**src/rtl/cheri_pkg.sv**
```systemverilog
// Shared types for the capability-load revocation scheduler.
// Latency: n/a (types and constants only). Backpressure: n/a.
// Holds FSM encoding, queued-check entry layout and the all-zero parity word.
package cheri_pkg;

    typedef enum logic [1:0] {
        IDLE = 2'd0,
        REQ  = 2'd1,
        WAIT = 2'd2,
        RVK  = 2'd3
    } trvk_sched_state_e;

    typedef struct packed {
        logic [4:0]  rd;
        logic [31:0] base;
        logic        tag;
        logic        inrange;
    } rvk_entry_t;

    // Inverted-SECDED check bits of an all-zero data word.
    localparam logic [6:0] TrvkNullPar = 7'h2a;

endpackage

```
**src/rtl/cheri_trvk_fifo.sv**
```systemverilog
// Pending-check queue with a per-entry destination-register match vector.
// Latency: pushed entry visible at head the next cycle. Backpressure: full flag; caller must not push when full.
// Simultaneous push and pop are allowed whenever the queue is neither empty (for pop) nor full (for push).
module cheri_trvk_fifo
    import cheri_pkg::*;
#(
    parameter int unsigned Depth = 4
) (
    input  logic             clk_i,
    input  logic             rst_ni,
    input  logic             push,
    input  rvk_entry_t       push_dat,
    input  logic             pop,
    output rvk_entry_t       head,
    output logic             full,
    output logic             empty,
    input  logic [4:0]       match_rd,
    output logic [Depth-1:0] match
);

    localparam int unsigned AW = (Depth > 1) ? $clog2(Depth) : 1;

    rvk_entry_t       mem_q [Depth];
    logic [Depth-1:0] vld_q, vld_d;
    logic [AW-1:0]    wptr_q, rptr_q;

    always_comb begin
        vld_d = vld_q;
        if (pop) begin
            vld_d[rptr_q] = 1'b0;
        end
        if (push) begin
            vld_d[wptr_q] = 1'b1;
        end
    end

    always_ff @(posedge clk_i or negedge rst_ni) begin
        if (!rst_ni) begin
            wptr_q <= '0;
            rptr_q <= '0;
            vld_q  <= '0;
            for (int i = 0; i < Depth; i++) begin
                mem_q[i] <= '0;
            end
        end else begin
            vld_q <= vld_d;
            if (push) begin
                mem_q[wptr_q] <= push_dat;
                wptr_q        <= wptr_q + 1'b1;
            end
            if (pop) begin
                rptr_q <= rptr_q + 1'b1;
            end
        end
    end

    assign head  = mem_q[rptr_q];
    assign full  = &vld_q;
    assign empty = ~|vld_q;

    for (genvar g = 0; g < Depth; g++) begin : g_match
        assign match[g] = vld_q[g] && (mem_q[g].rd == match_rd);
    end

endmodule

```
**src/rtl/prim_secded_inv_39_32_enc.sv**
```systemverilog
// Inverted Hsiao SECDED(39,32) encoder; check bits in [38:32].
// Latency: combinational. Backpressure: none.
// Parity bits are XORed with 7'h2a so an all-zero word does not encode to all-zero.
module prim_secded_inv_39_32_enc (
    input  logic [31:0] data_i,
    output logic [38:0] data_o
);

    logic [38:0] raw;

    always_comb begin
        raw     = {7'h00, data_i};
        raw[32] = ^(raw & 39'h002606BD25);
        raw[33] = ^(raw & 39'h00DEBA8050);
        raw[34] = ^(raw & 39'h00413D89AA);
        raw[35] = ^(raw & 39'h0031234ED1);
        raw[36] = ^(raw & 39'h00C2C1323B);
        raw[37] = ^(raw & 39'h002DCC624C);
        raw[38] = ^(raw & 39'h0098505586);
        data_o  = raw ^ 39'h2A00000000;
    end

endmodule

```
**src/rtl/cheri_trvk_sched.sv**
```systemverilog
// Reserves capability-load destinations (trsv) and releases them via trvk after a revocation-bitmap lookup.
// Latency: trsv same cycle as accept; trvk 3 cycles after pop with immediate grant, 1 cycle on bypass.
// Backpressure: ldcap_ready_o low when queue full or rd pending; CHERI_TRVK_TIMEOUT_EN adds a fail-safe watchdog.
module cheri_trvk_sched
    import cheri_pkg::*;
#(
    parameter int unsigned Depth         = 4,
    parameter logic [31:0] HeapBase      = 32'h8000_0000,
    parameter logic [31:0] HeapSize      = 32'h0004_0000,
    parameter logic [31:0] RvkBase       = 32'h8300_0000,
    parameter int unsigned TimeoutCycles = 255
) (
    input  logic        clk_i,
    input  logic        rst_ni,
    input  logic        ldcap_valid_i,
    output logic        ldcap_ready_o,
    input  logic [4:0]  ldcap_rd_i,
    input  logic [31:0] ldcap_base_i,
    input  logic        ldcap_tag_i,
    output logic [4:0]  trsv_addr_o,
    output logic        trsv_en_o,
    output logic [6:0]  trsv_par_o,
    output logic [4:0]  trvk_addr_o,
    output logic        trvk_en_o,
    output logic        trvk_clrtag_o,
    output logic [6:0]  trvk_par_o,
    output logic        mem_req_o,
    output logic [31:0] mem_addr_o,
    input  logic        mem_gnt_i,
    input  logic        mem_rvalid_i,
    input  logic [31:0] mem_rdata_i,
    output logic        busy_o,
    output logic        alert_o
);

    trvk_sched_state_e state_q, state_d;
    rvk_entry_t        infl_q, infl_d, head, push_dat;
    logic              clrtag_q, clrtag_d;
    logic              full, empty, push, pop, infl_match, tmo_hit;
    logic [Depth-1:0]  match;
    logic [31:0]       ld_off, infl_off, bitidx, bm_addr;
    logic [31:0]       unused_trsv_dat, unused_trvk_dat;

    // An in-flight entry still owns its rd until the trvk cycle has passed.
    assign infl_match    = (state_q != IDLE) && (infl_q.rd == ldcap_rd_i);
    assign ldcap_ready_o = !full && !(|match) && !infl_match;
    assign push          = ldcap_valid_i && ldcap_ready_o && (ldcap_rd_i != 5'd0);
    assign pop           = (state_q == IDLE) && !empty;

    assign ld_off           = ldcap_base_i - HeapBase;
    assign push_dat.rd      = ldcap_rd_i;
    assign push_dat.base    = ldcap_base_i;
    assign push_dat.tag     = ldcap_tag_i;
    assign push_dat.inrange = (ld_off < HeapSize);

    cheri_trvk_fifo #(
        .Depth (Depth)
    ) u_fifo (
        .clk_i    (clk_i),
        .rst_ni   (rst_ni),
        .push     (push),
        .push_dat (push_dat),
        .pop      (pop),
        .head     (head),
        .full     (full),
        .empty    (empty),
        .match_rd (ldcap_rd_i),
        .match    (match)
    );

    // One bitmap bit per 8-byte granule, 32 granules per bitmap word.
    assign infl_off = infl_q.base - HeapBase;
    assign bitidx   = infl_off >> 3;
    assign bm_addr  = RvkBase + {3'b000, bitidx[31:5], 2'b00};

    always_comb begin
        state_d   = state_q;
        infl_d    = infl_q;
        clrtag_d  = clrtag_q;
        mem_req_o = 1'b0;
        unique case (state_q)
            IDLE: begin
                if (pop) begin
                    infl_d   = head;
                    clrtag_d = 1'b0;
                    state_d  = (head.tag && head.inrange) ? REQ : RVK;
                end
            end
            REQ: begin
                mem_req_o = 1'b1;
                if (mem_gnt_i) begin
                    state_d = WAIT;
                end
            end
            WAIT: begin
                if (mem_rvalid_i) begin
                    clrtag_d = mem_rdata_i[bitidx[4:0]];
                    state_d  = RVK;
                end
            end
            RVK: begin
                state_d = IDLE;
            end
            default: begin
                state_d = IDLE;
            end
        endcase
        if (tmo_hit) begin
            clrtag_d = 1'b1;
            state_d  = RVK;
        end
    end

    always_ff @(posedge clk_i or negedge rst_ni) begin
        if (!rst_ni) begin
            state_q  <= IDLE;
            infl_q   <= '0;
            clrtag_q <= 1'b0;
        end else begin
            state_q  <= state_d;
            infl_q   <= infl_d;
            clrtag_q <= clrtag_d;
        end
    end

`ifdef CHERI_TRVK_TIMEOUT_EN
    localparam int unsigned CntW = 16;

    logic [CntW-1:0] tmo_cnt_q;
    logic            tmo_run, alert_q;

    assign tmo_run = (state_q == REQ) || (state_q == WAIT);
    // A response arriving on the limit cycle still wins over the watchdog.
    assign tmo_hit = (tmo_cnt_q >= CntW'(TimeoutCycles - 1))
                  && (((state_q == REQ) && !mem_gnt_i) || ((state_q == WAIT) && !mem_rvalid_i));

    always_ff @(posedge clk_i or negedge rst_ni) begin
        if (!rst_ni) begin
            tmo_cnt_q <= '0;
            alert_q   <= 1'b0;
        end else begin
            tmo_cnt_q <= tmo_run ? tmo_cnt_q + 1'b1 : '0;
            if (tmo_hit) begin
                alert_q <= 1'b1;
            end
        end
    end

    assign alert_o = alert_q;
`else
    logic unused_tmo;

    assign tmo_hit    = 1'b0;
    assign alert_o    = 1'b0;
    assign unused_tmo = (TimeoutCycles != 0);
`endif

    assign trsv_en_o     = push;
    assign trsv_addr_o   = push ? ldcap_rd_i : 5'd0;
    assign trvk_en_o     = (state_q == RVK);
    assign trvk_addr_o   = trvk_en_o ? infl_q.rd : 5'd0;
    assign trvk_clrtag_o = trvk_en_o && clrtag_q;
    assign mem_addr_o    = mem_req_o ? bm_addr : 32'd0;
    assign busy_o        = !empty || (state_q != IDLE);

    prim_secded_inv_39_32_enc u_trsv_enc (
        .data_i ({26'h0, trsv_en_o, trsv_addr_o}),
        .data_o ({trsv_par_o, unused_trsv_dat})
    );

    prim_secded_inv_39_32_enc u_trvk_enc (
        .data_i ({25'h0, trvk_en_o, trvk_clrtag_o, trvk_addr_o}),
        .data_o ({trvk_par_o, unused_trvk_dat})
    );

endmodule

```
**config.mk**
```make
export PLATFORM = asap7
export DESIGN_NAME = cheri_trvk_sched
export DESIGN_NICKNAME = d
export VERILOG_FILES = /design/src/rtl/cheri_pkg.sv /design/src/rtl/cheri_trvk_fifo.sv /design/src/rtl/prim_secded_inv_39_32_enc.sv /design/src/rtl/cheri_trvk_sched.sv
export SDC_FILE = /design/constraint.sdc
export NUM_CORES = 1
export LEC_CHECK = 0
export ABC_AREA = 1
export BUFFER_PORTS_ARGS = -buffer_cell BUFx2_ASAP7_75t_R
export CAP_MARGIN = 5
export CORE_MARGIN = 2
export CORE_UTILIZATION = 40
export CORNER = TC
export DETAILED_ROUTE_END_ITERATION = 10
export SETUP_SLACK_MARGIN = 50.0
export SYNTH_ARGS = -nofsm -noshare
export SYNTH_HDL_FRONTEND = slang
export SYNTH_SLANG_ARGS = --single-unit
```
**constraint.sdc**
```tcl
# times in ps, capacitances in fF
create_clock -name clk_i -period 496 [get_ports clk_i]
set_input_delay 74.4 -clock clk_i [delete_from_list [all_inputs] [get_ports clk_i]]
set_output_delay 74.4 -clock clk_i [all_outputs]
set_load 0.5 [all_outputs]
```
**Word-level counts from Yosys, hierarchy flattened**

Index checks and enable logic that the tools add are counted.

- Register bits after elaboration: 204
- Input bits: 75
- Logic and storage cells: 124

- Add/sub/neg operators: 5
- Order comparisons: 9
- Equal/unequal tests: 11
- Multiplexer cells: 26
- Bitwise operators: 7
- Reductions and logical operators: 43

Operator list:

| kind | count |
|---|---|
| 39-bit XOR reduction | 14 |
| 156-bit bitwise mux | 1 |
| 39-bit 2-to-1 mux | 3 |
| 39-bit binary-select mux with 2-bit select | 1 |
| 39-bit demux with 2-bit select | 1 |
| 32-bit subtractor, second input constant | 2 |
| 32-bit by 26-bit adder with 32-bit output, first input constant | 1 |
| 32-bit by 19-bit less-than comparator with 1-bit output, second input constant | 1 |
| 32-bit 2-to-1 mux | 1 |
| 5-bit equality test | 5 |
| 1-bit logical AND | 15 |
| 5-bit 2-to-1 mux | 2 |
| 2-bit 2-to-1 mux | 4 |
| 4-bit 2-to-1 mux | 2 |
| 2-bit case mux with 4 select lines | 1 |
| 4-bit OR reduction | 2 |
| 3-bit >= comparator, second input constant | 2 |
| 2-bit by 3-bit less-than comparator with 1-bit output, second input constant | 2 |
| 5-bit by 6-bit less-than comparator with 1-bit output, second input constant | 1 |
| 1-bit 2-to-1 mux | 6 |
| 2-bit inequality test, second input constant | 3 |
| 2-bit inverter with 3-bit output | 2 |
| 3-bit inverter | 2 |
| 3-bit AND reduction | 2 |
| other kinds (18) | 25 |

**Longest topological paths before layout**

Gate-level depths: netlist of the first run.

- Depth after elaboration: 11
- Mapped depth: 12
- Depth with buffers taken out: 9

**Hierarchy**

Synthesis of the first run repeated with hierarchy kept, for this count alone.

- Cell total of the unflattened synthesis: 1479
- Area, all modules: 203.347 um2

By module, submodules not included:

| module | times used | cells each | area an instance (um2) |
|---|---|---|---|
| cheri_trvk_fifo | 1 | 871 | 128.668 |
| cheri_trvk_sched | 1 | 324 | 38.797 |
| prim_secded_inv_39_32_enc (u_trvk_enc) | 1 | 143 | 18.065 |
| prim_secded_inv_39_32_enc (u_trsv_enc) | 1 | 141 | 17.817 |

**Least setup slack after synthesis of the first run**

OpenSTA, ideal clock, no wires.

- Path type: input to output
- Start point: input port ldcap_rd_i[2]
- End point: output port trsv_par_o[6]
- Arrival: 329.0 ps
- Data required time: 421.6 ps
- Slack: 92.6 ps
- Cell stages on the path: 12
- Cell sequence: BUFx3 BUFx4f XOR2x2 NAND2x1 NOR3x1 NOR2x1 NAND2x1 NOR3x1 BUFx3 BUFx4f NAND3x1 NAND2x1

- Word-level cells in the longest chain between the ends: 10
- Elaborated cells on any way between the ends: 20

Ends and longest elaborated chain:

| element | RTL line | text |
|---|---|---|
| from (decl) | cheri_trvk_sched.sv:17 | `input logic [4:0] ldcap_rd_i,` |
| 5-bit equality test | cheri_trvk_fifo.sv:62 | `assign match[g] = vld_q[g] && (mem_q[g].rd == match_rd);` |
| 1-bit logical AND | cheri_trvk_fifo.sv:62 |  |
| 4-bit OR reduction | cheri_trvk_sched.sv:46 | `assign ldcap_ready_o = !full && !(\|match) && !infl_match;` |
| 1-bit logical NOT | cheri_trvk_sched.sv:46 |  |
| 1-bit logical AND (2 in series) | cheri_trvk_sched.sv:46 |  |
| 1-bit logical AND | cheri_trvk_sched.sv:47 | `assign push = ldcap_valid_i && ldcap_ready_o && (ldcap_rd_i != 5'd0);` |
| 1-bit logical AND (*) | cheri_trvk_sched.sv:47 |  |
| via trsv_en_o | cheri_trvk_sched.sv:21 | `output logic trsv_en_o,` |
| 5-bit 2-to-1 mux (*) | cheri_trvk_sched.sv:159 | `assign trsv_addr_o = push ? ldcap_rd_i : 5'd0;` |
| 39-bit XOR reduction (*) | prim_secded_inv_39_32_enc.sv:19 | `raw[38] = ^(raw & 39'h0098505586);` |
| to (decl) | cheri_trvk_sched.sv:22 | `output logic [6:0] trsv_par_o,` |

The timed path passes the listed nets; every way through them passes the cells marked *.

**Final worst setup path of the first run**

- Start point: register u_fifo.mem_q[155] in the netlist's numbering
- End point: output port trsv_par_o[6]

- Word-level cells in the longest chain between the ends: 10

Ends and longest elaborated chain:

| element | RTL line | text |
|---|---|---|
| from (decl) | cheri_trvk_fifo.sv:23 | `rvk_entry_t mem_q [Depth];` |
| from (signal, indexed assignment) | cheri_trvk_fifo.sv:48 | `mem_q[wptr_q] <= push_dat;` |
| 5-bit equality test | cheri_trvk_fifo.sv:62 |  |
| 1-bit logical AND | cheri_trvk_fifo.sv:62 |  |
| 4-bit OR reduction | cheri_trvk_sched.sv:46 |  |
| 1-bit logical NOT | cheri_trvk_sched.sv:46 |  |
| 1-bit logical AND (2 in series) | cheri_trvk_sched.sv:46 |  |
| 1-bit logical AND (2 in series) | cheri_trvk_sched.sv:47 |  |
| 5-bit 2-to-1 mux | cheri_trvk_sched.sv:159 |  |
| 39-bit XOR reduction | prim_secded_inv_39_32_enc.sv:19 |  |

No other way between the ends.

==> results of run 1 <==
==> sequential cells by signal, indices dropped and copies added (netlist names) <==
signal         flops
u_fifo.mem_q     144
u_fifo.vld_q       4
state_q            2
u_fifo.rptr_q      2
infl_q            34
clrtag_q           1
u_fifo.wptr_q      2
==> layer usage <==
metal	up-vias	track usage, %	part of all wire, %
M1	4822	-	-
M2	7519	19.7	39
M3	743	16.3	49
M4	85	1.89	9.4
M5	2	1.69	2.2
M6	0	0	0
M7	-	0	0
==> Yosys cell counts <==
cell,instances,share of area [%]
NAND3x2,1,0.15
OAI21x1,8,0.49
AND2x2,14,0.64
OR3x1,43,2.0
AOI211x1,1,0.092
DFFASRHQNx1,189,38
TIEHIx1,1,0.023
BUFx4,3,0.16
NAND2x1,40,1.8
BUFx3,26,1.2
NOR2x1,183,8.4
OA211x2,35,2.1
AO21x1,83,3.8
BUFx4f,10,0.61
NAND3x1,8,0.67
XNOR2x1,1,0.092
NOR3x1,150,13
INVx1,212,4.9
XNOR2x2,15,1.3
AND5x1,1,0.061
AO22x1,1,0.069
BUFx2,102,3.9
AOI22x1,28,2.1
OA22x2,7,0.53
OA21x2,9,0.48
AOI21x1,156,9.5
OR2x2,1,0.046
OR4x1,3,0.16
AND3x1,31,1.4
TIELOx1,1,0.023
AOI221x1,2,0.21
XOR2x2,30,2.5
BUFx6f,5,0.38
==> stage by stage <==
step / util, % / cell area, um^2
after floorplan: - / 199
after global placement: 43.9 / 206
after detailed placement: 43.9 / 206
after CTS: 45.7 / 215
after global routing: 46.1 / 217
final: 46.1 / 217
==> critical path: stages, from the launching register on <==
cell         delay [ps]
DFFASRHQNx1          75
XOR2x2               42
NAND2x1              11
NOR3x1               16
NOR2x1               19
NAND2x2              19
NOR3x2               29
NAND3x1              30
NAND2x1              15
BUFx3                19
==> area by class of cell <==
cell class              instances  area, um^2  share of cell area (%)
tie cells                     196        8.57                    3.96
flip-flops and latches        189        71.6                    33.1
inverters                     212        9.37                    4.33
clock inverters                 4       0.292                   0.135
clock buffers                  26        6.77                    3.12
well taps                     160        4.67                    2.15
multi-input cells             852        98.7                    45.6
repair buffers                193        16.6                    7.65
==> cells by family (layout without fill, tap and decap cells) <==
group,Yosys count,after routing
flops,189,189
other cells,2,196
buf+inv,358,435
xor+xnor,46,46
simple gates,475,476
compound gates,330,330
==> power by group through the flow <==
stage,logic (uW),clock network (uW),registers (uW)
global route,2070,486,989
global placement,1890,0,987
detailed placement,1900,0,989
floorplan,1660,0,957
finish,1960,468,974
CTS,1940,473,975
==> worst max path at each step <==
stage / from / endpoint / slack (ps) / depth (start not counted)
detailed placement: ldcap_rd_i[0] / u_fifo.mem_q[103] / 42 / 12
finish: u_fifo.mem_q[155] / trsv_par_o[6] / 62 / 9
global route: u_fifo.mem_q[155] / trsv_par_o[6] / 46 / 9
global placement: ldcap_rd_i[0] / u_fifo.mem_q[102] / 43 / 12
CTS: state_q[1] / trvk_par_o[4] / 47 / 9
floorplan: ldcap_rd_i[2] / trsv_par_o[6] / 93 / 12
==> what timing repair did <==
item                       4_1_cts  5_1_grt
setup endpoints to repair        8        6
pin swaps                        4       13
setup buffers                   10       12
gates resized for setup          7       10
gates cloned                     1        1
==> metrics.md, run 1 <==
| Metric | Value |
|---|---|
| Status | `completed` |
| Die X-Extent | `25.8 um` |
| Pwr dens | `15,700 nW/um^2` |
| Tmin final | `434 ps` |
| Max-slew headroom | `22.4%` |
| CTS sink count | `189` |
| Total routed wirelength | `4600 um` |
| TritonCTS buffer count | `17` |
| Final hold violations | `0` |
| Largest net degree at the start of global routing | `97` |
| Register area share after synthesis | `37.5%` |
| Dpl ws | `42.2 ps` |
| Fin cells | `1,832` |
| Wl on M2 | `1810 um` |
| Fin nets | `1,736` |
| First-pass GRT wire length | `6930 um` |
| Starting Density | `40.6%` |
| Placer Congestion | `0.536` |
| GR Overflow Total | `0` |
| Commonest non-fill, non-tap cell in the layout | `INVx1` |
| Ys Warns | `1` |
| Sw Pwr | `1520 uW` |
| Core Box Area | `470 um^2` |
| Die area | `668 um^2` |
| Reg2reg path depth | `11` |
| Tot Pwr | `3400 uW` |
| CTS tree | `built` |
| Worst Tran Pin Value | `248 ps` |
| DR vias/cell | `7.19` |
| # hold bufs at CTS | `0` |
| F_max | `2300 MHz` |
| Detailed-routed wire length on M4 | `434 um` |
| Share of cells above drive strength 1 | `20.8%` |
| Mapped cell area | `191 um^2` |
| Worst-path clk slew | `14 ps` |
| I/O Buffers | `127` |
| Htree depth | `4` |
| Final worst slack | `62.1 ps` |
| Unrepaired setup endpoints after global routing | `true` |
| Total Routing Usage GR | `8.13%` |
| TritonRoute pass-1 iters | `3` |
| Crit path DAT | `360 ps` |
| Number of max-cap violations | `0` |
| Diodes inserted | `0` |
| VDD IR-drop max | `6.00 mV` |
| Hold slack | `13.7 ps` |
| Combinational power share | `57.7%` |
| DP HPWL | `2920 um` |
| Flop pwr share | `28.6%` |
| Clock Latency Late Sink | `81 ps` |
| Sw frac | `44.6%` |
| Top Ports | `138` |
| Post-route ant nets | `0` |
| R2R Setup Slk | `110 ps` |
| Vias in the first global route | `11,800` |
| WL per Instance | `2.51 um` |
| Cells after Synth | `1,400` |
| DR vias | `13,200` |
| Critical R2R Launch | `u_fifo.mem_q[155]` |
| Critical path peak fanout | `7` |
| Area Growth Syn to Fin | `13.5%` |
| Complex-gate fraction of the synthesized area | `19.5%` |
| Clk_skew | `6.89 ps` |
| Critical Path Sink Type | `primary output` |
| # setup viols final | `0` |
| Setup TNS | `0 ps` |
| Die height | `25.8 um` |
| Worst EP required | `422 ps` |
| Mean Syn Cell Area | `0.136 um^2` |
| Period utilization | `87.5%` |
| Crit path kind | `flip-flop to primary output` |
| Simple-gate share of the synthesized area | `28.0%` |
| Worst min path class | `input pin to asynchronous set/reset pin` |
| Crit path launch type | `flip-flop` |
| Most frequent cells in the layout | `INVx1, DFFASRHQNx1, TIEHIx1, NOR2x1, AOI21x1` |
| Crit Reg-Reg Endpoint | `u_fifo.mem_q[27]` |
| Placed Instances | `1,778` |
| Adder-cell share of the synthesized area | `0%` |
| Synthesized flop and latch total | `189` |
| Int Power | `1890 uW` |
| Post-synth cell types | `33` |
| Combinational family with the most area after synthesis | `simple AND/OR/NAND/NOR gates` |
| Root Driver | `BUFx8` |
| Final slew viol count | `0` |
| DRC violations left | `0` |
| M3 wire length | `2250 um` |
| Fill cells | `2,452` |
| Initial drt markers | `168` |
| P_leak | `0.133 uW` |
| Xor/xnor cell area share of the yosys netlist | `3.87%` |
| Clk buf depth | `2` |
| Power share of the clock group | `13.8%` |
| Std cell rows | `80` |
No activity file was read; power rests on OpenSTA's default activity.
==> inputs of run 2 (changes only) <==
Settings changed: CTS_CLUSTER_SIZE set to 40, REMOVE_ABC_BUFFERS set to 1.
==> metrics.md, run 2 (synthesis gave the netlist of run 1 again) <==
| Metric | Value |
|---|---|
| TritonRoute pass-1 iters | `3 (unchanged)` |
| Unrepaired setup endpoints after global routing | `true` |
| Initial drt markers | `275 (+64%)` |
| Std cell rows | `80 (unchanged)` |
| CP max-delay cell | `DFFASRHQNx1` |
| Clock Latency Late Sink | `81 ps (about the same)` |
| Most frequent cells in the layout | `INVx1, DFFASRHQNx1, TIEHIx1, NOR2x1, AOI21x1` |
| GR Overflow Total | `0 (unchanged)` |
| Max FFs per register | `144 (unchanged)` |
| DR vias/cell | `7.12 (-0.99%)` |
| Diodes inserted | `0 (unchanged)` |
| CP startpoint | `state_q[1]` |
| Pwr dens | `15,700 nW/um^2 (about the same)` |
| DP HPWL | `2860 um (-1.9%)` |
| Number of max-cap violations | `0 (unchanged)` |
| DR vias | `13,000 (-0.93%)` |
| Share of cells above drive strength 1 | `20.7% (-0.072 points)` |
| Core Box Area | `470 um^2 (unchanged)` |
| Tmin final | `433 ps (-0.914 ps)` |
| F_max | `2310 MHz (+0.21%)` |
| Fin nets | `1,736 (unchanged)` |
| Placer Congestion | `0.541 (+0.99%)` |
| CP most frequent cell | `XNOR2x2` |
| Clk_skew | `6.61 ps (-0.281 ps)` |
| Worst-path clk slew | `14 ps (about the same)` |
| Critical path peak fanout | `8 (+1)` |
| Post-route cell area | `216 um^2 (about the same)` |
| Wl on M2 | `1850 um (+2.2%)` |
| # hold bufs at CTS | `0 (unchanged)` |
| TritonCTS buffer count | `17 (unchanged)` |
| Crit path kind | `flip-flop to primary output` |
| CP peak stage delay | `71 ps (-4 ps)` |
| Leading registers by flop count | `u_fifo.mem_q: 144 flops, infl_q: 34 flops, u_fifo.vld_q: 4 flops` |
| Total routed wirelength | `4540 um (-1.3%)` |
| Crit path DAT | `359 ps (about the same)` |
| I/O Buffers | `127 (unchanged)` |
| Area Growth Syn to Fin | `13.4% (about the same)` |
| CTS sink count | `189 (unchanged)` |
| Post-route ant nets | `0 (unchanged)` |
| Cell Area, Placed | `207 um^2 (+0.11%)` |
| Commonest non-fill, non-tap cell in the layout | `INVx1` |
| M3 wire length | `2150 um (-4.7%)` |
| Critical R2R Launch | `u_fifo.mem_q[151]` |
| Clk buf depth | `2 (unchanged)` |
| Largest net degree at the start of global routing | `81 (-16%)` |
| Vias in the first global route | `11,900 (+0.17%)` |
| Worst path cell trace | `BUFx10, NOR2x2, INVx1, NOR2x1, XNOR2x2, XNOR2x2, XOR2x2, BUFx2` |
| Fin util | `46.0% (about the same)` |
| Starting Density | `40.6% (unchanged)` |
| Period utilization | `87.3% (-0.18 points)` |
| Htree depth | `4 (unchanged)` |
| Crit path launch type | `flip-flop` |
| Total Routing Usage GR | `8.02% (-0.11 points)` |
| Die area | `668 um^2 (unchanged)` |
| # setup viols final | `0 (unchanged)` |
| Final hold violations | `0 (unchanged)` |
| CTS tree | `built` |
| WL per Instance | `2.48 um (-1.4%)` |
| Worst EP required | `422 ps (about the same)` |
| Worst Tran Pin Value | `191 ps (-57.0 ps)` |
| Die X-Extent | `25.8 um (unchanged)` |
| Detailed-routed wire length on M4 | `427 um (-1.6%)` |
| Top Ports | `138 (unchanged)` |
| Status | `completed` |
| Max-slew headroom | `40.2% (+18 points)` |
| Crit path buffers/inverters | `3 (+2)` |
| Worst min path class | `input pin to asynchronous set/reset pin` |
| Critical Path Sink Type | `primary output` |
| Largest Register | `u_fifo.mem_q` |
| DRC violations left | `0 (unchanged)` |
| Final slew viol count | `0 (unchanged)` |
| Die height | `25.8 um (unchanged)` |
| Crit path max-delay family | `XOR/XNOR gates` |
| Root Driver | `BUFx8` |
| P_leak | `0.133 uW (about the same)` |
| First-pass GRT wire length | `6840 um (-1.3%)` |
| VDD IR-drop max | `9.40 mV (+57%)` |
==> run 2: cell count changes in the layout (fill, tap and decap cells not counted), moves of 2 or more <==
cell    previous run  this run
BUFx6f            19        15
BUFx8              5         3
BUFx10             6         8
BUFx2            127       130
BUFx3             44        46
==> run 2: path summary, 6_finish.rpt <==
path	depth (start not counted)	endpoint	slack [ps]
worst max register to register	11	u_fifo.mem_q[84]	103
min in group clk_i	3	u_fifo.mem_q[97]	24
max in group asynchronous	2	infl_q[8]	300
worst min register to register	1	infl_q[21]	58
worst min-delay path	1	infl_q[7]	11
worst max-delay path	8	trvk_par_o[4]	63
==> run 2: per-layer routing <==
metal	vias to the layer above	share of wire (%)	track usage, %
M6	0	0	0
M2	7411	41	19.8
M5	0	2.5	1.78
M4	76	9.4	1.92
M1	4821	-	-
M3	740	47	15.7
M7	-	0	0
==> run 2: metrics by stage <==
step	setup slack, ps	hold WS [ps]	setup TNS, ps	instances	total power, uW
after floorplan	-531	53.2	-73682	1448	2490
after global placement	39.6	58.6	0	1776	2890
after detailed placement	36.1	58.3	0	1776	2900
after CTS	37.6	16.1	0	1812	3380
after global routing	46.0	11.4	0	1833	3540
final	63.0	11.4	0	1833	3400
==> run 2: where the power goes <==
group          switching [uW]  leakage (uW)  internal, uW
sequential                156        0.0352           817
combinational            1180        0.0871           794
clock                     182        0.0105           279
==> run 2: area by class of cell <==
type	count	area [um^2]
clock buffers	27	6.63
clock inverters	4	0.306
fillers	2439	254
inverters	212	9.37
multi-input cells	851	98.3
flip-flops and latches	189	71.6
well taps	160	4.67
tie cells	196	8.57
repair buffers	194	17.0
==> run 2: what timing repair did <==
| action | 4_1_cts | 5_1_grt |
|---|---|---|
| setup endpoints to repair | 9 | 9 |
| pin swaps | 2 | 14 |
| resized for setup | 5 | 7 |
| gates cloned | 0 | 1 |
| setup buffers | 5 | 20 |
==> inputs of run 3 (changes only) <==
Settings changed: GPL_TIMING_DRIVEN set to 0.
==> metrics.md, run 3 (synthesis gave the netlist of run 1 again) <==
| Metric | Value |
|---|---|
| Status | `completed` |
| Critical path peak fanout | `7 (-1)` |
| DR vias/cell | `7.15 (+0.38%)` |
| Vias in the first global route | `11,900 (+0.73%)` |
| First-pass GRT wire length | `6990 um (+2.2%)` |
| Post-route cell area | `225 um^2 (+4.0%)` |
| Int Power | `2050 uW (+8.6%)` |
| DP HPWL | `3150 um (+9.9%)` |
| Clock Latency Late Sink | `82 ps (about the same)` |
| Flop pwr share | `27.1% (-1.5 points)` |
| # setup viols final | `0 (unchanged)` |
| Share of cells above drive strength 1 | `21.7% (+1.0 points)` |
| Largest net degree at the start of global routing | `72 (-11%)` |
| Worst min path class | `input pin to asynchronous set/reset pin` |
| Final hold violations | `0 (unchanged)` |
| Largest Register | `u_fifo.mem_q` |
| Crit path DAT | `365 ps (+7 ps)` |
| Total Routing Usage GR | `8.19% (+0.17 points)` |
| I/O Buffers | `127 (unchanged)` |
| DR vias | `13,200 (+1.4%)` |
| Most frequent cells in the layout | `INVx1, DFFASRHQNx1, TIEHIx1, NOR2x1, AOI21x1` |
| Sw frac | `43.2% (-1.3 points)` |
| Critical Path Sink Type | `primary output` |
| Placer Congestion | `0.536 (-0.96%)` |
| Fill cells | `2,380 (-2.4%)` |
| Crit path launch type | `flip-flop` |
| Die height | `25.8 um (unchanged)` |
| Period utilization | `88.6% (+1.3 points)` |
| CP max-delay cell | `DFFASRHQNx1` |
| Max-slew headroom | `13.7% (-26 points)` |
| Crit path kind | `flip-flop to primary output` |
| Leading registers by flop count | `u_fifo.mem_q: 144 flops, infl_q: 34 flops, u_fifo.vld_q: 4 flops` |
| Total routed wirelength | `4600 um (+1.3%)` |
| Sw Pwr | `1560 uW (+3.1%)` |
| Root Driver | `BUFx8` |
| Power share of the clock group | `13.2% (-0.3 points)` |
| Top Ports | `138 (unchanged)` |
| DRC violations left | `0 (unchanged)` |
| F_max | `2270 MHz (-1.5%)` |
| Worst-path clk slew | `14 ps (about the same)` |
| TritonCTS buffer count | `17 (unchanged)` |
| Area Growth Syn to Fin | `18.0%` |
| VDD IR-drop max | `6.60 mV (-30%)` |
| Final slew viol count | `0 (unchanged)` |
| CTS sink count | `189 (unchanged)` |
| CP peak stage delay | `75 ps (+4 ps)` |
| Hold slack | `8.56 ps (-2.81 ps)` |
| Initial drt markers | `210 (-24%)` |
| WL per Instance | `2.48 um (+0.26%)` |
| Worst Tran Pin Value | `276 ps (+84.7 ps)` |
| CTS tree | `built` |
| Clk buf depth | `2 (unchanged)` |
| Fin cells | `1,852 (+1.0%)` |
| Tmin final | `440 ps (+6.64 ps)` |
| Die area | `668 um^2 (unchanged)` |
| Diodes inserted | `0 (unchanged)` |
| Worst EP required | `422 ps (about the same)` |
| Unrepaired setup endpoints after global routing | `true` |
| Clk_skew | `7.69 ps (+1.08 ps)` |
| Htree depth | `4 (unchanged)` |
| Cell Area, Placed | `215 um^2 (+3.9%)` |
| Number of max-cap violations | `0 (unchanged)` |
| TritonRoute pass-1 iters | `4 (+1)` |
| P_leak | `0.149 uW (+12%)` |
| Placed Instances | `1,792 (+0.90%)` |
| Commonest non-fill, non-tap cell in the layout | `INVx1` |
| Std cell rows | `80 (unchanged)` |
| CP most frequent cell | `NAND2x1` |
| Post-route ant nets | `0 (unchanged)` |
| GR Overflow Total | `0 (unchanged)` |
| Pwr dens | `16,100 nW/um^2 (+2.0%)` |
| Combinational power share | `59.7% (+1.8 points)` |
| Die X-Extent | `25.8 um (unchanged)` |
| Core Box Area | `470 um^2 (unchanged)` |
| Max FFs per register | `144 (unchanged)` |
| Starting Density | `40.6% (unchanged)` |
| Worst path cell trace | `XOR2x2, NAND2x1, NOR3x1, NOR2x1, NAND2x1, NOR3x2, BUFx6f, NAND3x1, NAND2x1, BUFx3` |
| Fin nets | `1,754 (+1.0%)` |
-- run 3: metrics by stage --
step	TNS [ps]	utilization, %	power (uW)	worst slack, ps
detailed placement	-2931	45.7	3090	-79.7
global placement	-122988	42.8	2830	-767
CTS	0	47.6	3610	41.6
floorplan	-73682	-	2490	-531
global route	0	47.9	3750	39.8
finish	0	47.9	3610	56.3
-- run 3: power groups by stage --
stage | registers [uW] | clock network [uW] | logic [uW]
floorplan | 997 | 0 | 1490
global placement | 1040 | 0 | 1790
detailed placement | 1020 | 0 | 2070
CTS | 987 | 483 | 2140
global route | 994 | 496 | 2260
finish | 978 | 478 | 2160
-- run 3: worst paths after layout --
check	endpoint	startpoint	slack, ps	depth (start not counted)
setup reg to reg	u_fifo.mem_q[139]	u_fifo.mem_q[151]	63	13
setup / recovery	trsv_par_o[6]	u_fifo.mem_q[154]	56	10
hold / removal	infl_q[6]	rst_ni	9	2
max in group asynchronous	u_fifo.mem_q[14]	rst_ni	358	3
min in group clk_i	u_fifo.mem_q[134]	ldcap_base_i[15]	26	3
hold reg to reg	infl_q[27]	infl_q[27]	58	1
-- run 3: critical path, delay by kind of cell, from the launching register on --
kind / cells / cell delay, ps
and+or+nand+nor: 7 / 116
xor gates and xnor gates: 1 / 44
buffers and inverters: 2 / 46
DFF: 1 / 75
-- run 3: cell type report --
type	instances	area, um^2	share of cell area, %
Tap cell	160	4.67	2.07
Sequential cell	189	71.6	31.8
Clock buffer	23	6.42	2.85
Multi-Input combinational cell	851	98.3	43.7
Clock inverter	9	0.904	0.402
Timing Repair Buffer	212	25.2	11.2
Tie cell	196	8.57	3.81
Inverter	212	9.40	4.18
-- run 3: repair_timing --
item | in CTS | in global routing
endpoints found under the setup margin | 214 | 67
hold buffers | 1 | 0
hold endpoints to repair | 14 | 0
resized for setup | 3 | 7
pin swaps | 4 | 8
gates cloned | 0 | 0
setup buffers | 15 | 12
-- run 3: routing by layer --
metal	vias to the layer above	global-route usage [%]	routed length, um	part of all wire, %
M2	7533	19.7	1820	40
M7	-	0	0	0
M3	760	16.4	2230	48
M1	4857	-	-	-
M4	83	2.14	434	9.4
M5	0	1.68	114	2.5
M6	0	0	0	0
